**config.mk**
```make
export PLATFORM = ihp-sg13g2
export DESIGN_NAME = fb_scanout
export DESIGN_NICKNAME = d
export VERILOG_FILES = /design/src/rtl/vga_pkg.sv /design/src/rtl/vga_timing_gen.sv /design/src/rtl/fb_scanout.sv
export SDC_FILE = /design/constraint.sdc
export NUM_CORES = 1
export LEC_CHECK = 0
export ABC_AREA = 1
export BUFFER_PORTS_ARGS = -buffer_cell sg13g2_buf_2
export CORE_MARGIN = 20
export CORE_UTILIZATION = 53
export CTS_BUF_LIST = sg13g2_buf_4
export CTS_CLUSTER_DIAMETER = 200
export DETAILED_ROUTE_END_ITERATION = 10
export GPL_TIMING_DRIVEN = 0
export PLACE_DENSITY = 0.8
export SETUP_SLACK_MARGIN = 0.02
export SYNTH_ARGS = -nofsm -noshare
export SYNTH_HDL_FRONTEND = slang
export SYNTH_SLANG_ARGS = --single-unit
```
**constraint.sdc**
```tcl
create_clock -name clk -period 1.7 [get_ports clk]
set_input_delay 0.51 -clock clk [delete_from_list [all_inputs] [get_ports clk]]
set_output_delay 0.51 -clock clk [all_outputs]
set_load 0.01 [all_outputs]
```
**src/rtl/vga_pkg.sv**
```systemverilog
// Shared VGA raster timing constants, RGB565 field layout and framebuffer address type.
package vga_pkg;

  // 640x480 @ 60 Hz raster, 25 MHz pixel clock derived from a 100 MHz system clock
  localparam int unsigned VGA_H_ACTIVE = 640;
  localparam int unsigned VGA_H_FP     = 16;
  localparam int unsigned VGA_H_SYNC   = 96;
  localparam int unsigned VGA_H_BP     = 48;
  localparam int unsigned VGA_V_ACTIVE = 480;
  localparam int unsigned VGA_V_FP     = 10;
  localparam int unsigned VGA_V_SYNC   = 2;
  localparam int unsigned VGA_V_BP     = 33;
  localparam int unsigned VGA_H_TOTAL  = VGA_H_ACTIVE + VGA_H_FP + VGA_H_SYNC + VGA_H_BP;
  localparam int unsigned VGA_V_TOTAL  = VGA_V_ACTIVE + VGA_V_FP + VGA_V_SYNC + VGA_V_BP;
  localparam int unsigned VGA_CLK_DIV  = 4;
  localparam int unsigned VGA_RD_LAT   = 2;

  // Framebuffer word address and pixel word widths
  localparam int unsigned ADDR_W = 19;
  localparam int unsigned PIX_W  = 16;
  localparam int unsigned COL_W  = 4;

  // Top bits of each RGB565 field; the 4-bit output takes the upper nibble of each
  localparam int unsigned RGB565_R_MSB = 15;
  localparam int unsigned RGB565_G_MSB = 10;
  localparam int unsigned RGB565_B_MSB = 4;

  typedef logic [ADDR_W-1:0] fb_addr_t;

endpackage

```
**src/rtl/vga_timing_gen.sv**
```systemverilog
// Pixel strobe divider, raster counters and region decode for the current raster position.
module vga_timing_gen
  import vga_pkg::*;
#(
  parameter int unsigned H_ACTIVE = VGA_H_ACTIVE,
  parameter int unsigned H_FP     = VGA_H_FP,
  parameter int unsigned H_SYNC   = VGA_H_SYNC,
  parameter int unsigned H_BP     = VGA_H_BP,
  parameter int unsigned V_ACTIVE = VGA_V_ACTIVE,
  parameter int unsigned V_FP     = VGA_V_FP,
  parameter int unsigned V_SYNC   = VGA_V_SYNC,
  parameter int unsigned V_BP     = VGA_V_BP,
  parameter int unsigned CLK_DIV  = VGA_CLK_DIV
) (
  input  logic clk,
  input  logic rstn,
  output logic pix_en_c,
  output logic active_c,
  output logic hs_n_c,
  output logic vs_n_c,
  output logic vblank_c,
  output logic wrap_c
);

  localparam int unsigned H_TOTAL = H_ACTIVE + H_FP + H_SYNC + H_BP;
  localparam int unsigned V_TOTAL = V_ACTIVE + V_FP + V_SYNC + V_BP;
  localparam int unsigned HW      = $clog2(H_TOTAL);
  localparam int unsigned VW      = $clog2(V_TOTAL);
  localparam int unsigned DW      = (CLK_DIV > 1) ? $clog2(CLK_DIV) : 1;
  localparam int unsigned HS_BEG  = H_ACTIVE + H_FP;
  localparam int unsigned HS_END  = HS_BEG + H_SYNC;
  localparam int unsigned VS_BEG  = V_ACTIVE + V_FP;
  localparam int unsigned VS_END  = VS_BEG + V_SYNC;

  logic [DW-1:0] div_q;
  logic [HW-1:0] hcnt_q;
  logic [VW-1:0] vcnt_q;
  logic          h_last_c;
  logic          v_last_c;

  assign pix_en_c = (div_q == DW'(CLK_DIV - 1));
  assign h_last_c = (hcnt_q == HW'(H_TOTAL - 1));
  assign v_last_c = (vcnt_q == VW'(V_TOTAL - 1));

  // Free-running clk divider producing one pixel strobe every CLK_DIV clks
  always_ff @(posedge clk or negedge rstn) begin
    if (!rstn) begin
      div_q <= '0;
    end else if (pix_en_c) begin
      div_q <= '0;
    end else begin
      div_q <= div_q + DW'(1);
    end
  end

  // Raster position; vcnt steps when hcnt wraps, both wrap together at the frame end
  always_ff @(posedge clk or negedge rstn) begin
    if (!rstn) begin
      hcnt_q <= '0;
      vcnt_q <= '0;
    end else if (pix_en_c) begin
      if (h_last_c) begin
        hcnt_q <= '0;
        vcnt_q <= v_last_c ? '0 : vcnt_q + VW'(1);
      end else begin
        hcnt_q <= hcnt_q + HW'(1);
      end
    end
  end

  assign active_c = (hcnt_q < HW'(H_ACTIVE)) && (vcnt_q < VW'(V_ACTIVE));
  assign hs_n_c   = !((hcnt_q >= HW'(HS_BEG)) && (hcnt_q < HW'(HS_END)));
  assign vs_n_c   = !((vcnt_q >= VW'(VS_BEG)) && (vcnt_q < VW'(VS_END)));
  assign vblank_c = (vcnt_q >= VW'(V_ACTIVE));
  assign wrap_c   = h_last_c && v_last_c;

endmodule

```
**src/rtl/fb_scanout.sv**
```systemverilog
// Framebuffer scan-out: base latch, linear read address generation, and RGB565->RGB444 VGA output.
module fb_scanout
  import vga_pkg::*;
#(
  parameter int unsigned H_ACTIVE = VGA_H_ACTIVE,
  parameter int unsigned H_FP     = VGA_H_FP,
  parameter int unsigned H_SYNC   = VGA_H_SYNC,
  parameter int unsigned H_BP     = VGA_H_BP,
  parameter int unsigned V_ACTIVE = VGA_V_ACTIVE,
  parameter int unsigned V_FP     = VGA_V_FP,
  parameter int unsigned V_SYNC   = VGA_V_SYNC,
  parameter int unsigned V_BP     = VGA_V_BP,
  parameter int unsigned CLK_DIV  = VGA_CLK_DIV,
  parameter int unsigned RD_LAT   = VGA_RD_LAT
) (
  input  logic              clk,
  input  logic              rstn,
  input  logic [ADDR_W-1:0] fb_base,
  output logic [ADDR_W-1:0] fb_addr,
  input  logic [PIX_W-1:0]  fb_data,
  output logic              vga_hs,
  output logic              vga_vs,
  output logic [COL_W-1:0]  vga_r,
  output logic [COL_W-1:0]  vga_g,
  output logic [COL_W-1:0]  vga_b,
  output logic              vblank,
  output logic              frame_start
);

  // Read data is sampled one pixel period after the address, so it must settle within it
  if (RD_LAT >= CLK_DIV) begin : g_lat_chk
    $error("fb_scanout: RD_LAT must be less than CLK_DIV");
  end

  logic     pix_en_c, active_c, hs_n_c, vs_n_c, vblank_c, wrap_c;
  fb_addr_t base_lat;
  fb_addr_t offset;
  logic     act_d, hs_d, vs_d, vb_d;
  logic [3:0] unused_lsbs;

  // RGB565 bits dropped by the 4-bit DAC
  assign unused_lsbs = {fb_data[11], fb_data[6:5], fb_data[0]};

  vga_timing_gen #(
    .H_ACTIVE (H_ACTIVE),
    .H_FP     (H_FP),
    .H_SYNC   (H_SYNC),
    .H_BP     (H_BP),
    .V_ACTIVE (V_ACTIVE),
    .V_FP     (V_FP),
    .V_SYNC   (V_SYNC),
    .V_BP     (V_BP),
    .CLK_DIV  (CLK_DIV)
  ) u_timing (
    .clk      (clk),
    .rstn     (rstn),
    .pix_en_c (pix_en_c),
    .active_c (active_c),
    .hs_n_c   (hs_n_c),
    .vs_n_c   (vs_n_c),
    .vblank_c (vblank_c),
    .wrap_c   (wrap_c)
  );

  // Base latch and running pixel offset; the sum replaces a line*width multiply
  always_ff @(posedge clk or negedge rstn) begin
    if (!rstn) begin
      base_lat <= '0;
      offset   <= '0;
      fb_addr  <= '0;
    end else if (pix_en_c) begin
      if (active_c) begin
        fb_addr <= base_lat + offset;
      end
      if (wrap_c) begin
        base_lat <= fb_base;
        offset   <= '0;
      end else if (active_c) begin
        offset <= offset + fb_addr_t'(1);
      end
    end
  end

  // Delay the region decode one pixel so syncs line up with the returning read data
  always_ff @(posedge clk or negedge rstn) begin
    if (!rstn) begin
      act_d <= 1'b0;
      hs_d  <= 1'b1;
      vs_d  <= 1'b1;
      vb_d  <= 1'b0;
    end else if (pix_en_c) begin
      act_d <= active_c;
      hs_d  <= hs_n_c;
      vs_d  <= vs_n_c;
      vb_d  <= vblank_c;
    end
  end

  // Colour and sync output stage, blanked outside the active area
  always_ff @(posedge clk or negedge rstn) begin
    if (!rstn) begin
      vga_r  <= '0;
      vga_g  <= '0;
      vga_b  <= '0;
      vga_hs <= 1'b1;
      vga_vs <= 1'b1;
      vblank <= 1'b0;
    end else if (pix_en_c) begin
      vga_r  <= act_d ? fb_data[RGB565_R_MSB -: COL_W] : '0;
      vga_g  <= act_d ? fb_data[RGB565_G_MSB -: COL_W] : '0;
      vga_b  <= act_d ? fb_data[RGB565_B_MSB -: COL_W] : '0;
      vga_hs <= hs_d;
      vga_vs <= vs_d;
      vblank <= vb_d;
    end
  end

  // One-clk pulse on the strobe that wraps the raster back to (0,0)
  always_ff @(posedge clk or negedge rstn) begin
    if (!rstn) begin
      frame_start <= 1'b0;
    end else begin
      frame_start <= pix_en_c && wrap_c;
    end
  end

endmodule

```
After elaboration in Yosys (flattened, before gate mapping)
Index checks and enable logic that the tools add are counted.

Add/subtract/negate cells: 5. Multiply operators: 0. Divide/modulo/power cells: 0. Magnitude comparators: 7. Eq/ne operators: 3. Shift-type cells: 0. Muxes and demuxes: 8. Bitwise operators: 0. Reduce and logical (&&, ||, !) cells: 12.

Operators with widths (number): 19-bit two-way mux (2); 10-bit by 1-bit adder with 10-bit output (second input constant) (2); 10-bit equality test (second input constant) (2); 10-bit by 9-bit >= comparator with 1-bit output (second input constant) (2); 10-bit less-than comparator (second input constant) (2); 10-bit by 9-bit less-than comparator with 1-bit output (second input constant) (2); 10-bit two-way mux (2); 19-bit by 1-bit adder with 19-bit output (second input constant) (1); 19-bit adder (1); 4-bit two-way mux (3); 10-bit >= comparator (second input constant) (1); 2-bit AND reduction (4); 1-bit logical AND (5); 2-bit by 1-bit adder with 2-bit output (second input constant) (1); 2-bit equality test (second input constant) (1); 1-bit logical NOT (2); 2-bit two-way mux (1); 2-bit nonzero test (1).

Register bits after elaboration: 99. Bits in latches: 0. Memory bits (writable): 0. Bits in read-only memories: 0. Word-level logic and storage cells: 52. Memories kept: 0.

Longest topological paths before layout
Gate-level depths: netlist (run 1).

Word-level depth: 4. Mapped depth: 23. Mapped depth without buffers: 23.

Cells and area by module
From an unflattened synthesis (run 1), not the netlist that was laid out.

Cell total of the unflattened synthesis: 585. Area total of the unflattened synthesis: 9091.8 sq um.

Modules (own cells, without submodules): fb_scanout (times used 1, cells each 457, area each 7032.5 sq um, seq. area each 3772.1 sq um); vga_timing_gen (times used 1, cells each 128, area each 2059.3 sq um, seq. area each 1077.8 sq um).

Worst setup path before layout (run 1)
No wires, ideal clock.

Kind: register -> register. From: reg u_timing.hcnt_q[5]. To: reg offset[17]. Arrival: 1.681 ns. Required time: 1.574 ns. Slack: -0.107 ns. Stages on the path, launching flop included: 21. Buffers on the path: 1. Period minus slack after synthesis: 1.807 ns. Cells stage by stage: dfrbpq_1 -> nor2_2 -> nand4_1 -> nor4_2 -> nand3_1 -> buf_4 -> inv_8 -> nor2_2 -> nor2_2 -> inv_2 -> nor2_2 -> inv_2 -> nor2_2 -> nand2_2 -> nor2_2 -> nand3_1 -> nor2_2 -> nand3_1 -> nor2_2 -> nor2_1 -> nor3_2.

Cells in the longest elaborated chain, start to end: 4. Elaborated cells between the ends (all ways): 7. Classes of those cells: 1 x order compare; 1 x eq/ne; 1 x mux; 4 x reduce/logical.

Ends and longest elaborated chain: start: declaration (RTL line vga_timing_gen.sv:36) `logic [HW-1:0] hcnt_q;`; start signal: assignment (RTL line vga_timing_gen.sv:66) `hcnt_q <= hcnt_q + HW'(1);`; 10-bit less-than comparator / 10-bit equality test (equally long branches) (RTL line vga_timing_gen.sv:71, vga_timing_gen.sv:42); 1-bit logical AND, on equally long branches (RTL line vga_timing_gen.sv:71, vga_timing_gen.sv:75); 2-bit nonzero test (no source line); 2-bit AND reduction (no source line); end signal: assignment (RTL line fb_scanout.sv:79) `offset <= offset + fb_addr_t'(1);`; end: declaration (RTL line fb_scanout.sv:37) `fb_addr_t offset;`.

Several ways; a longest one is shown, not always the timed one. A chain may end at the register's enable or synchronous reset.

Final worst setup path (run 1)
From: reg offset[1]. To: reg offset[18].

Cells in the longest elaborated chain, start to end: 3.

Ends and longest elaborated chain: 19-bit by 1-bit adder with 19-bit output (RTL line fb_scanout.sv:79); 19-bit two-way mux (RTL line fb_scanout.sv:78) `end else if (active_c) begin`; 19-bit two-way mux (RTL line fb_scanout.sv:75) `if (wrap_c) begin`.

Every way passes these cells. The select of a mux whose other input is x is not followed.

==> results of run 1 <==
==> worst paths after layout <==
kind,from,endpoint,slack [ns],cells after the start
max,offset[1]$_DFFE_PN0P_,offset[18]$_DFFE_PN0P_,-0.34,21
min,u_timing.div_q[1]$_DFF_PN0_,u_timing.div_q[1]$_DFF_PN0_,0.28,1
max reg2reg,offset[1]$_DFFE_PN0P_,offset[18]$_DFFE_PN0P_,-0.34,21
min reg2reg,u_timing.div_q[1]$_DFF_PN0_,u_timing.div_q[1]$_DFF_PN0_,0.28,1
max in group asynchronous,rstn,offset[6]$_DFFE_PN0P_,0.50,4
min in group asynchronous,rstn,offset[16]$_DFFE_PN0P_,0.59,2
==> sequential cells by signal, summed over array words and instances (netlist names), 2 cells and up <==
register / cells
fb_addr: 19
vga_b: 4
offset: 19
base_lat: 19
u_timing.vcnt_q: 10
u_timing.hcnt_q: 10
vga_r: 4
vga_g: 4
u_timing.div_q: 2
==> stage by stage <==
step / cells / setup slack (ns) / total power (W) / hold slack, ns
finish: 844 / -0.340 / 0.00430 / 0.282
global route: 844 / -0.478 / 0.00440 / 0.296
global placement: 635 / -0.383 / 0.00334 / 0.268
floorplan: 568 / -0.0990 / 0.00324 / 0.258
detailed placement: 664 / -0.463 / 0.00335 / 0.273
CTS: 917 / -0.239 / 0.00427 / 0.269
==> Yosys cell counts, types with 2 or more instances <==
master / count
dfrbpq_1: 99
nand2_1: 94
inv_1: 78
nor2_1: 62
nand3_1: 34
o21ai_1: 33
a21oi_1: 25
nor3_1: 23
xnor2_1: 20
buf_1: 13
mux2_1: 12
nor2_2: 12
xor2_1: 12
nand2b_1: 10
inv_2: 6
nand4_1: 6
nor2b_1: 5
a221oi_1: 3
nand2_2: 3
nand3b_1: 3
nor4_1: 3
a21o_1: 2
nor4_2: 2
==> per-layer routing <==
metal	vias to the layer above	track usage, %	routed length, µm
Metal4	13	2.24	2320
Metal5	-	0	46
Metal2	2393	31.2	11800
Metal3	320	14.1	8430
Metal1	2424	-	-
==> report_power, final <==
part / internal (W) / switching [W] / total, W
combinational: 0.000100 / 0.000119 / 0.000220
sequential: 0.00311 / 0.0000233 / 0.00314
clock: 0.000390 / 0.000557 / 0.000948
==> kinds of logic after synthesis <==
| group | after synthesis |
|---|---|
| AND/OR/NAND/NOR | 262 |
| flip-flops | 99 |
| buffers and inverters | 99 |
| AO/OA/AOI/OAI | 64 |
| XOR/XNOR | 32 |
| multiplexers | 12 |
==> worst max-delay path, delay by kind of cell (launching register included) <==
| kind | cells | cell delay, ns |
|---|---|---|
| XOR/XNOR | 1 | 0.10 |
| AND/OR/NAND/NOR | 14 | 1.26 |
| flip-flops | 1 | 0.22 |
| buffers and inverters | 6 | 0.36 |
==> cell usage in the layout (no fill, tap or decap), types with 11 or more instances in the layout <==
cell,Yosys,routed
xnor2_1,20,20
nand3_1,34,34
buf_4,1,21
inv_2,6,17
nor2_2,12,34
buf_1,13,150
nor2_1,62,40
nor3_2,1,14
buf_2,0,96
dfrbpq_2,0,11
xor2_1,12,12
mux2_1,12,12
nand2_2,3,31
dfrbpq_1,99,88
nand2_1,94,66
o21ai_1,33,33
a21oi_1,25,21
inv_1,78,80
==> final cells by class <==
cell class	count	share of cell area [%]
buffer	14	0.959
clock buffer	17	2.10
clock inverter	13	0.603
multi-input combinational	370	32.3
sequential	99	41.5
timing repair buffer	246	18.2
inverter	85	4.31
==> repair_timing <==
item / 4_1_cts / 5_1_grt
resized for setup: 67 / 76
setup buffers: 261 / 44
pin swaps: 30 / 44
endpoints found under the setup margin: 29 / 60
==> results.toml, run 1 <==
[sta]
timing.final.crit_share_pct = 120
skew_ns = 0.0136
worst_slack_ns = -0.340
rsz0062_at_grt = "true"
hold_viol_final = 0
maxSlewHeadroom_pct = 89.0
drv_fanout = 1
max_freq_mhz = 490
worst_pin_slew_ns = 0.276
tns_ns = -3.98
maxSlewViolCount = 0
setup_violations = 22
fin_crit_ns = 2.04

[critical_path]
slowest_stage = "dfrbpq_2"
max_stage_delay_ns = 0.22
path_max_fanout = 3
critPathKind = "register to register"
crit_required_ns = 1.88
crit_top_cell = "nor2_2"
start_kind = "register"
arrival_ns = 2.22
worstPathCellList = "buf_8 -> nand3_1 -> nor2b_1 -> inv_2 -> nor2_2 -> inv_2 -> nor2_2 -> inv_2 -> nor2_2 -> inv_2 -> buf_1 -> nor2_2 -> nand2_2 -> nor4_2 -> and3_1 -> nand2_2 -> nor2b_2 -> nand3_1 -> nor2_2 -> xnor2_1 -> nor2_1"
critPathCaptureType = "register"

[grt]
grt_remaining_overflow = 0
grt_use_total_pct = 11.3
grt_max_degree = 17
first_global_vias = 5365
antenna_found_initial = 0
grt_pass1_wl_um = 36600

[synth]
ys_ff_latch = 99
synth-compound-area-share_pct = 6.79
yosysTopAreaCell = "dfrbpq_1"
synthSimpleGateAreaFrac_pct = 24.5
ys.flop_type = "dfrbpq_1"
synthXorXnorAreaFrac_pct = 5.21
ys_warn_count = 1
synth_fp_nets = 605
synthMuxAreaShare_pct = 2.44
synth_area_um2 = 8920
synth.distinct_cells = 31
synth_top_area_share_pct = 54.4
syn_area_per_cell_um2 = 15.7
seq_area_frac_synth_pct = 54.4
synth.area.top_cells = "dfrbpq_1, nand2_1, nor2_1"
synth_comb_area_leader = "simple AND/OR/NAND/NOR gates"
syn-instance-count = 568

[pwr]
pwr_density_cell_nw_per_um2 = 367
p_leak_nw = 368
vdd_drop_max_v = 0.00620

[die]
io_pins = 72
fp-row-count = 33
fp.dieH_um = 170
die_x_um = 170
fp.coreArea_um2 = 16100
design.die.area_um2 = 28800
num_tap_cells = 0
start_util_pct = 55.4

[final_layout]
diodes = 0
stdcell_area_um2 = 11700
regArea_um2 = 4870
multiInputGateArea_um2 = 3790
final_nets = 870
final_core_util_pct = 72.9
area_growth_syn_to_layout_pct = 31.5
final_layout_size_suffix_gt1_share_pct = 28.9
n_fill_cell = 632

[routing]
wl_per_cell_um = 26.8
postRouteAntennaNets = 0
routed_via_density = 6.10
firstDrtPassIters = 7
first_iter_violations = 408
drc = 0
route.final.wire_length_um = 22700
route.vias.total = 5150

[job]
maxCapViolCount = 0

[clock_network]
clockRootBuffer = "buf_4"
numCtsBuffers = 17
clkSinkCount = 99
clkSlewWorstSetupHoldPaths_ns = 0.05
cts_tree = "built"
clk_latency_ns = 0.30
ctsHoldBuffers = 0
clockBufferDepth = 2
htree_num_levels = 4

[placement]
hpwl_um = 12900
place_congestion = 0.504
placed_area_um2 = 9750
numPortBuffers = 67

[status]
outcome = "complete, but fails checks"
violations = "fanout limit, setup timing"

[hold_path]
hold_class = "register to register"
Note: power is estimated with default switching activity, not from simulation.
==> run 2, diff against run 1 <==
==> constraint.sdc (replaced) <==
create_clock -name clk -period 1.7 [get_ports clk]
set_input_delay 0.085 -clock clk [delete_from_list [all_inputs] [get_ports clk]]
set_output_delay 0.085 -clock clk [all_outputs]
set_load 0.01 [all_outputs]
==> run 2 against run 1 <==
Effect of this change: first-iteration DRC count grew 30%; highest routed layer unchanged; setup slack worse by 0.14 ns; sequential power about the same; hold slack worse by 0.11 ns; die area is the same; critical path depth did not move; power grew 1.7%; the flow still finishes with violations (fanout limit, setup timing).
==> results.toml, run 2 (synthesis results as in run 1) <==
[clock_network]
clockBufferDepth = 2
clockRootBuffer = "buf_4"
clkSinkCount = 99
numCtsBuffers = 17
clkSlewWorstSetupHoldPaths_ns = 0.05
htree_num_levels = 4
cts_tree = "built"
clk_latency_ns = 0.30

[critical_path]
slowest_stage = "dfrbpq_1"
reg2reg_to = "offset[16]$_DFFE_PN0P_"
critPathKind = "register to register"
worstPathCellList = "inv_2 -> nand4_1 -> nor4_2 -> nand3_1 -> buf_4 -> inv_8 -> nor2_2 -> nor2_2 -> inv_2 -> nor2_2 -> buf_2 -> inv_2 -> nor2_2 -> nand2_2 -> nor2_2 -> nand3_1 -> nor2_2 -> nand3_1 -> nor2_2 -> buf_2 -> nor3_2"
reg2reg_setup_slack_ns = -0.48
crit_required_ns = 1.89
critPathCaptureType = "register"
max_stage_delay_ns = 0.21
reg2reg_from = "u_timing.hcnt_q[7]$_DFFE_PN0P_"
r2r_cells = 21
arrival_ns = 2.37
crit_top_cell = "nor2_2"
path_max_fanout = 4
start_kind = "register"

[pwr]
pwr_density_cell_nw_per_um2 = 352
vdd_drop_max_v = 0.00415
p_leak_nw = 346

[final_layout]
diodes = 0
mostFrequentLayoutCells = "buf_1, buf_2, dfrbpq_1"
final_core_util_pct = 77.1
stdcell_area_um2 = 12400
final_common_cell = "buf_1"
final_nets = 923
top_regs = "base_lat: 19 flops, fb_addr: 19 flops, offset: 19 flops"
n_fill_cell = 563
area_growth_syn_to_layout_pct = 39.3
final_layout_size_suffix_gt1_share_pct = 27.4

[sta]
worst_slack_ns = -0.482
maxSlewViolCount = 0
drv_fanout = 1
timing.final.crit_share_pct = 128
setup_violations = 26
rsz0062_at_grt = "true"
tns_ns = -6.40
hold_viol_final = 0
max_freq_mhz = 458
fin_crit_ns = 2.18
worst_pin_slew_ns = 0.279
skew_ns = 0.0130
maxSlewHeadroom_pct = 88.9

[die]
fp.coreArea_um2 = 16100
die_x_um = 170
design.die.area_um2 = 28800
num_tap_cells = 0
io_pins = 72
fp-row-count = 33
start_util_pct = 55.4
fp.dieH_um = 170

[routing]
wl_metal4_um = 4570
firstDrtPassIters = 7
drt-metal2-wl_um = 13400
route.vias.total = 5930
drc = 0
wl_metal3_um = 10000
postRouteAntennaNets = 0
first_iter_violations = 530
route.final.wire_length_um = 28100
routed_via_density = 6.61
wl_per_cell_um = 31.3

[grt]
first_global_vias = 5758
grt_pass1_wl_um = 41900
antenna_found_initial = 0
grt_max_degree = 17
grt_use_total_pct = 13.1
grt_remaining_overflow = 0

[hold_path]
hold_class = "input port to asynchronous set/reset pin"

[placement]
place_congestion = 0.504
hpwl_um = 12900
placed_area_um2 = 9750
numPortBuffers = 67

[status]
violations = "fanout limit, setup timing"
outcome = "complete, but fails checks"

[job]
maxCapViolCount = 0
-- run 2: changes by cell type in the layout (fill, tap and decap cells not counted), moves of 2 or more --
cell,previous run,this run
dlygate4sd3_1,0,31
buf_8,10,12
a21oi_1,21,19
nor2_2,34,32
nor3_2,14,12
nor2_1,40,42
nand2_2,31,33
nand2_1,66,64
buf_2,96,98
buf_1,150,169
nor3_1,10,12
a21oi_2,4,6
-- run 2: area by class of cell --
cell class	count	area [µm²]	share of cell area, %
Clock buffer	17	247	1.99
Buffer	13	103	0.832
Inverter	85	506	4.07
Multi-Input combinational cell	370	3780	30.5
Clock inverter	13	70.8	0.570
Timing Repair Buffer	300	2840	22.9
Sequential cell	99	4870	39.2
-- run 2: worst max-delay path: cells and delay by family, from the launching register on --
kind,cells,cell delay [ns]
buf+inv,7,0.49
simple gates,14,1.36
flops,1,0.21
-- run 2: worst max-delay path by stage --
stage                                        start                     end  slack (ns)  cells past startpoint
global route        u_timing.hcnt_q[6]$_DFFE_PN0P_  offset[16]$_DFFE_PN0P_       -0.59                     21
CTS                 u_timing.hcnt_q[5]$_DFFE_PN0P_  offset[17]$_DFFE_PN0P_       -0.24                     20
floorplan           u_timing.hcnt_q[5]$_DFFE_PN0P_  offset[17]$_DFFE_PN0P_        -0.1                     20
finish              u_timing.hcnt_q[7]$_DFFE_PN0P_  offset[16]$_DFFE_PN0P_       -0.48                     21
global placement    u_timing.hcnt_q[6]$_DFFE_PN0P_  offset[17]$_DFFE_PN0P_       -0.38                     20
detailed placement  u_timing.vcnt_q[6]$_DFFE_PN0P_  offset[17]$_DFFE_PN0P_       -0.46                     19
-- run 2: layer usage --
metal / vias to the layer above / track usage, % / share of wire, %
Metal5: - / 0 / 0.34
Metal4: 21 / 3.55 / 16
Metal3: 582 / 15.7 / 36
Metal2: 2787 / 36.0 / 48
Metal1: 2540 / - / -
-- run 2: per-stage QoR --
stage / hold WS, ns / setup WS [ns] / total power, W / instances
after CTS: 0.154 / -0.239 / 0.00432 / 948
after floorplan: 0.182 / -0.0990 / 0.00324 / 568
after global placement: 0.253 / -0.383 / 0.00334 / 635
after detailed placement: 0.258 / -0.463 / 0.00335 / 664
final: 0.176 / -0.482 / 0.00438 / 897
after global routing: 0.156 / -0.592 / 0.00447 / 897
-- run 2: power breakdown --
| group | total (W) | switching, W | internal [W] |
|---|---|---|---|
| Sequential | 0.00314 | 0.0000272 | 0.00311 |
| Clock | 0.000964 | 0.000573 | 0.000390 |
| Combinational | 0.000276 | 0.000136 | 0.000139 |
-- run 2: repair_timing --
action	in CTS	in global routing
setup endpoints to repair	29	62
setup buffers	261	60
pin swaps	30	37
hold buffers	31	0
hold endpoints to repair	31	0
gates resized for setup	67	80
==> run 3, diff against run 2 <==
- SETUP_SLACK_MARGIN: 0.02 -> 0.1
==> run 3 against run 2 <==
Effect of this change: the flow still finishes with violations (fanout limit, setup timing); register-to-register slack worse by 0.26 ns; sequential share of layout area is 3.1 points lower; non-clock buffer count is 132 higher; largest cell class unchanged; wire length is 28% higher; clock power is 9% higher; combinational power is 18% higher; power is 3.0% higher; setup slack worse by 0.26 ns; hold slack worse by 0.015 ns; critical path depth is 3 higher; largest power group unchanged.
==> results.toml, run 3 (synthesis results as in run 1) <==
[hold_path]
hold_class = "input port to asynchronous set/reset pin"

[clock_network]
clockRootBuffer = "buf_4"
clkSlewWorstSetupHoldPaths_ns = 0.07
clockBufferDepth = 2
clk_latency_ns = 0.32
numCtsBuffers = 17
clkSinkCount = 99
htree_num_levels = 4
cts_tree = "built"

[critical_path]
r2r_cells = 24
path_max_fanout = 4
reg2reg_setup_slack_ns = -0.74
arrival_ns = 2.60
reg2reg_from = "offset[0]$_DFFE_PN0P_"
crit_required_ns = 1.86
slowest_stage = "dfrbpq_2"
reg2reg_to = "fb_addr[2]$_DFFE_PN0P_"
worstPathCellList = "nand2_2 -> o21ai_1 -> buf_1 -> buf_1 -> buf_1 -> buf_1 -> buf_1 -> buf_2 -> buf_2 -> buf_1 -> buf_1 -> buf_1 -> buf_1 -> buf_2 -> buf_2 -> buf_2 -> buf_1 -> buf_1 -> buf_1 -> buf_1 -> buf_1 -> buf_2 -> xnor2_1 -> o21ai_1"
critPathCaptureType = "register"
critPathKind = "register to register"
crit_top_cell = "buf_1"
start_kind = "register"
max_stage_delay_ns = 0.23

[routing]
wl_per_cell_um = 34.9
firstDrtPassIters = 5
routed_via_density = 6.87
postRouteAntennaNets = 0
drc = 0
route.final.wire_length_um = 36000
route.vias.total = 7076
first_iter_violations = 805

[sta]
max_freq_mhz = 410
timing.final.crit_share_pct = 143
worst_pin_slew_ns = 0.302
drv_fanout = 1
maxSlewHeadroom_pct = 88.0
tns_ns = -18.75
fin_crit_ns = 2.44
maxSlewViolCount = 0
hold_viol_final = 0
worst_slack_ns = -0.739
setup_violations = 52
rsz0062_at_grt = "true"
skew_ns = 0.0204

[die]
io_pins = 72
die_x_um = 170
fp.coreArea_um2 = 16100
fp.dieH_um = 170
start_util_pct = 55.4
num_tap_cells = 0
fp-row-count = 33
design.die.area_um2 = 28800

[pwr]
pwr_density_cell_nw_per_um2 = 334
vdd_drop_max_v = 0.00376
p_leak_nw = 308

[final_layout]
mostFrequentLayoutCells = "buf_1, buf_2, dfrbpq_1"
final_nets = 1055
final_layout_size_suffix_gt1_share_pct = 28.1
final_common_cell = "buf_1"
top_regs = "base_lat: 19 flops, fb_addr: 19 flops, offset: 19 flops"
final_core_util_pct = 83.8
n_fill_cell = 421
diodes = 0
area_growth_syn_to_layout_pct = 51.2

[status]
violations = "fanout limit, setup timing"
outcome = "complete, but fails checks"

[placement]
numPortBuffers = 67
hpwl_um = 12700
place_congestion = 0.516

[grt]
grt_remaining_overflow = 0
grt_use_total_pct = 12.8
busiest_layer = "Metal2"
grt_max_degree = 17
globalRoutemetal2Util_pct = 35.0
grt_pass1_wl_um = 41200
metal4_usage_pct = 3.36
antenna_found_initial = 0
grtUsagemetal3_pct = 15.7
first_global_vias = 5806

[job]
maxCapViolCount = 0
[run 3: area by class of cell]
| type | instances | area (µm²) | area share, % |
|---|---|---|---|
| flip-flops and latches | 99 | 4870 | 36.1 |
| multi-input cells | 370 | 3840 | 28.4 |
| repair buffers | 431 | 3810 | 28.3 |
| inverters | 85 | 513 | 3.81 |
| clock buffers | 17 | 247 | 1.83 |
| plain buffers | 14 | 131 | 0.968 |
| clock inverters | 14 | 76.2 | 0.565 |
[run 3: how the worst max path moves through the flow]
stage,cells past startpoint,from,slack (ns),end
global route,24,offset[0]$_DFFE_PN0P_,-0.78,fb_addr[2]$_DFFE_PN0P_
detailed placement,20,u_timing.hcnt_q[6]$_DFFE_PN0P_,-0.45,offset[17]$_DFFE_PN0P_
global placement,20,u_timing.hcnt_q[6]$_DFFE_PN0P_,-0.37,offset[17]$_DFFE_PN0P_
finish,24,offset[0]$_DFFE_PN0P_,-0.74,fb_addr[2]$_DFFE_PN0P_
CTS,20,u_timing.hcnt_q[5]$_DFFE_PN0P_,-0.27,offset[13]$_DFFE_PN0P_
floorplan,20,u_timing.hcnt_q[5]$_DFFE_PN0P_,-0.09,offset[17]$_DFFE_PN0P_
[run 3: where the power goes]
part	internal [W]	switching (W)
Combinational	0.000159	0.000166
Clock	0.000393	0.000656
Sequential	0.00311	0.0000289
[run 3: critical path, delay by kind of cell, from the launching register on]
family	cells	cell delay [ns]
simple gates	1	0.06
xor+xnor	1	0.10
compound gates	2	0.32
flops	1	0.23
buf+inv	20	1.57
[run 3: metrics by stage]
stage / setup slack, ns / instance area [µm²] / std cells / power (W) / hold WS (ns)
3_5_place_dp: -0.451 / 9800 / 664 / 0.00336 / 0.252
3_3_place_gp: -0.372 / 9590 / 635 / 0.00335 / 0.250
4_1_cts: -0.266 / 12600 / 964 / 0.00433 / 0.141
2_1_floorplan: -0.0950 / 8980 / 568 / 0.00324 / 0.182
6_report: -0.739 / 13500 / 1030 / 0.00451 / 0.161
5_1_grt: -0.782 / 13500 / 1030 / 0.00457 / 0.162
[run 3: timing repair]
action                     in CTS  in global routing
setup endpoints to repair      29                 66
pin swaps                      26                 34
hold buffers                   31                  0
resized for setup              58                116
hold endpoints to repair       31                  0
setup buffers                 238                 66
[run 3: metal layers]
metal / vias up / part of all wire, % / routed length [µm]
Metal5: - / 0.71 / 256
Metal2: 3251 / 42 / 15200
Metal4: 73 / 22 / 8080
Metal1: 2798 / - / -
Metal3: 954 / 35 / 12400
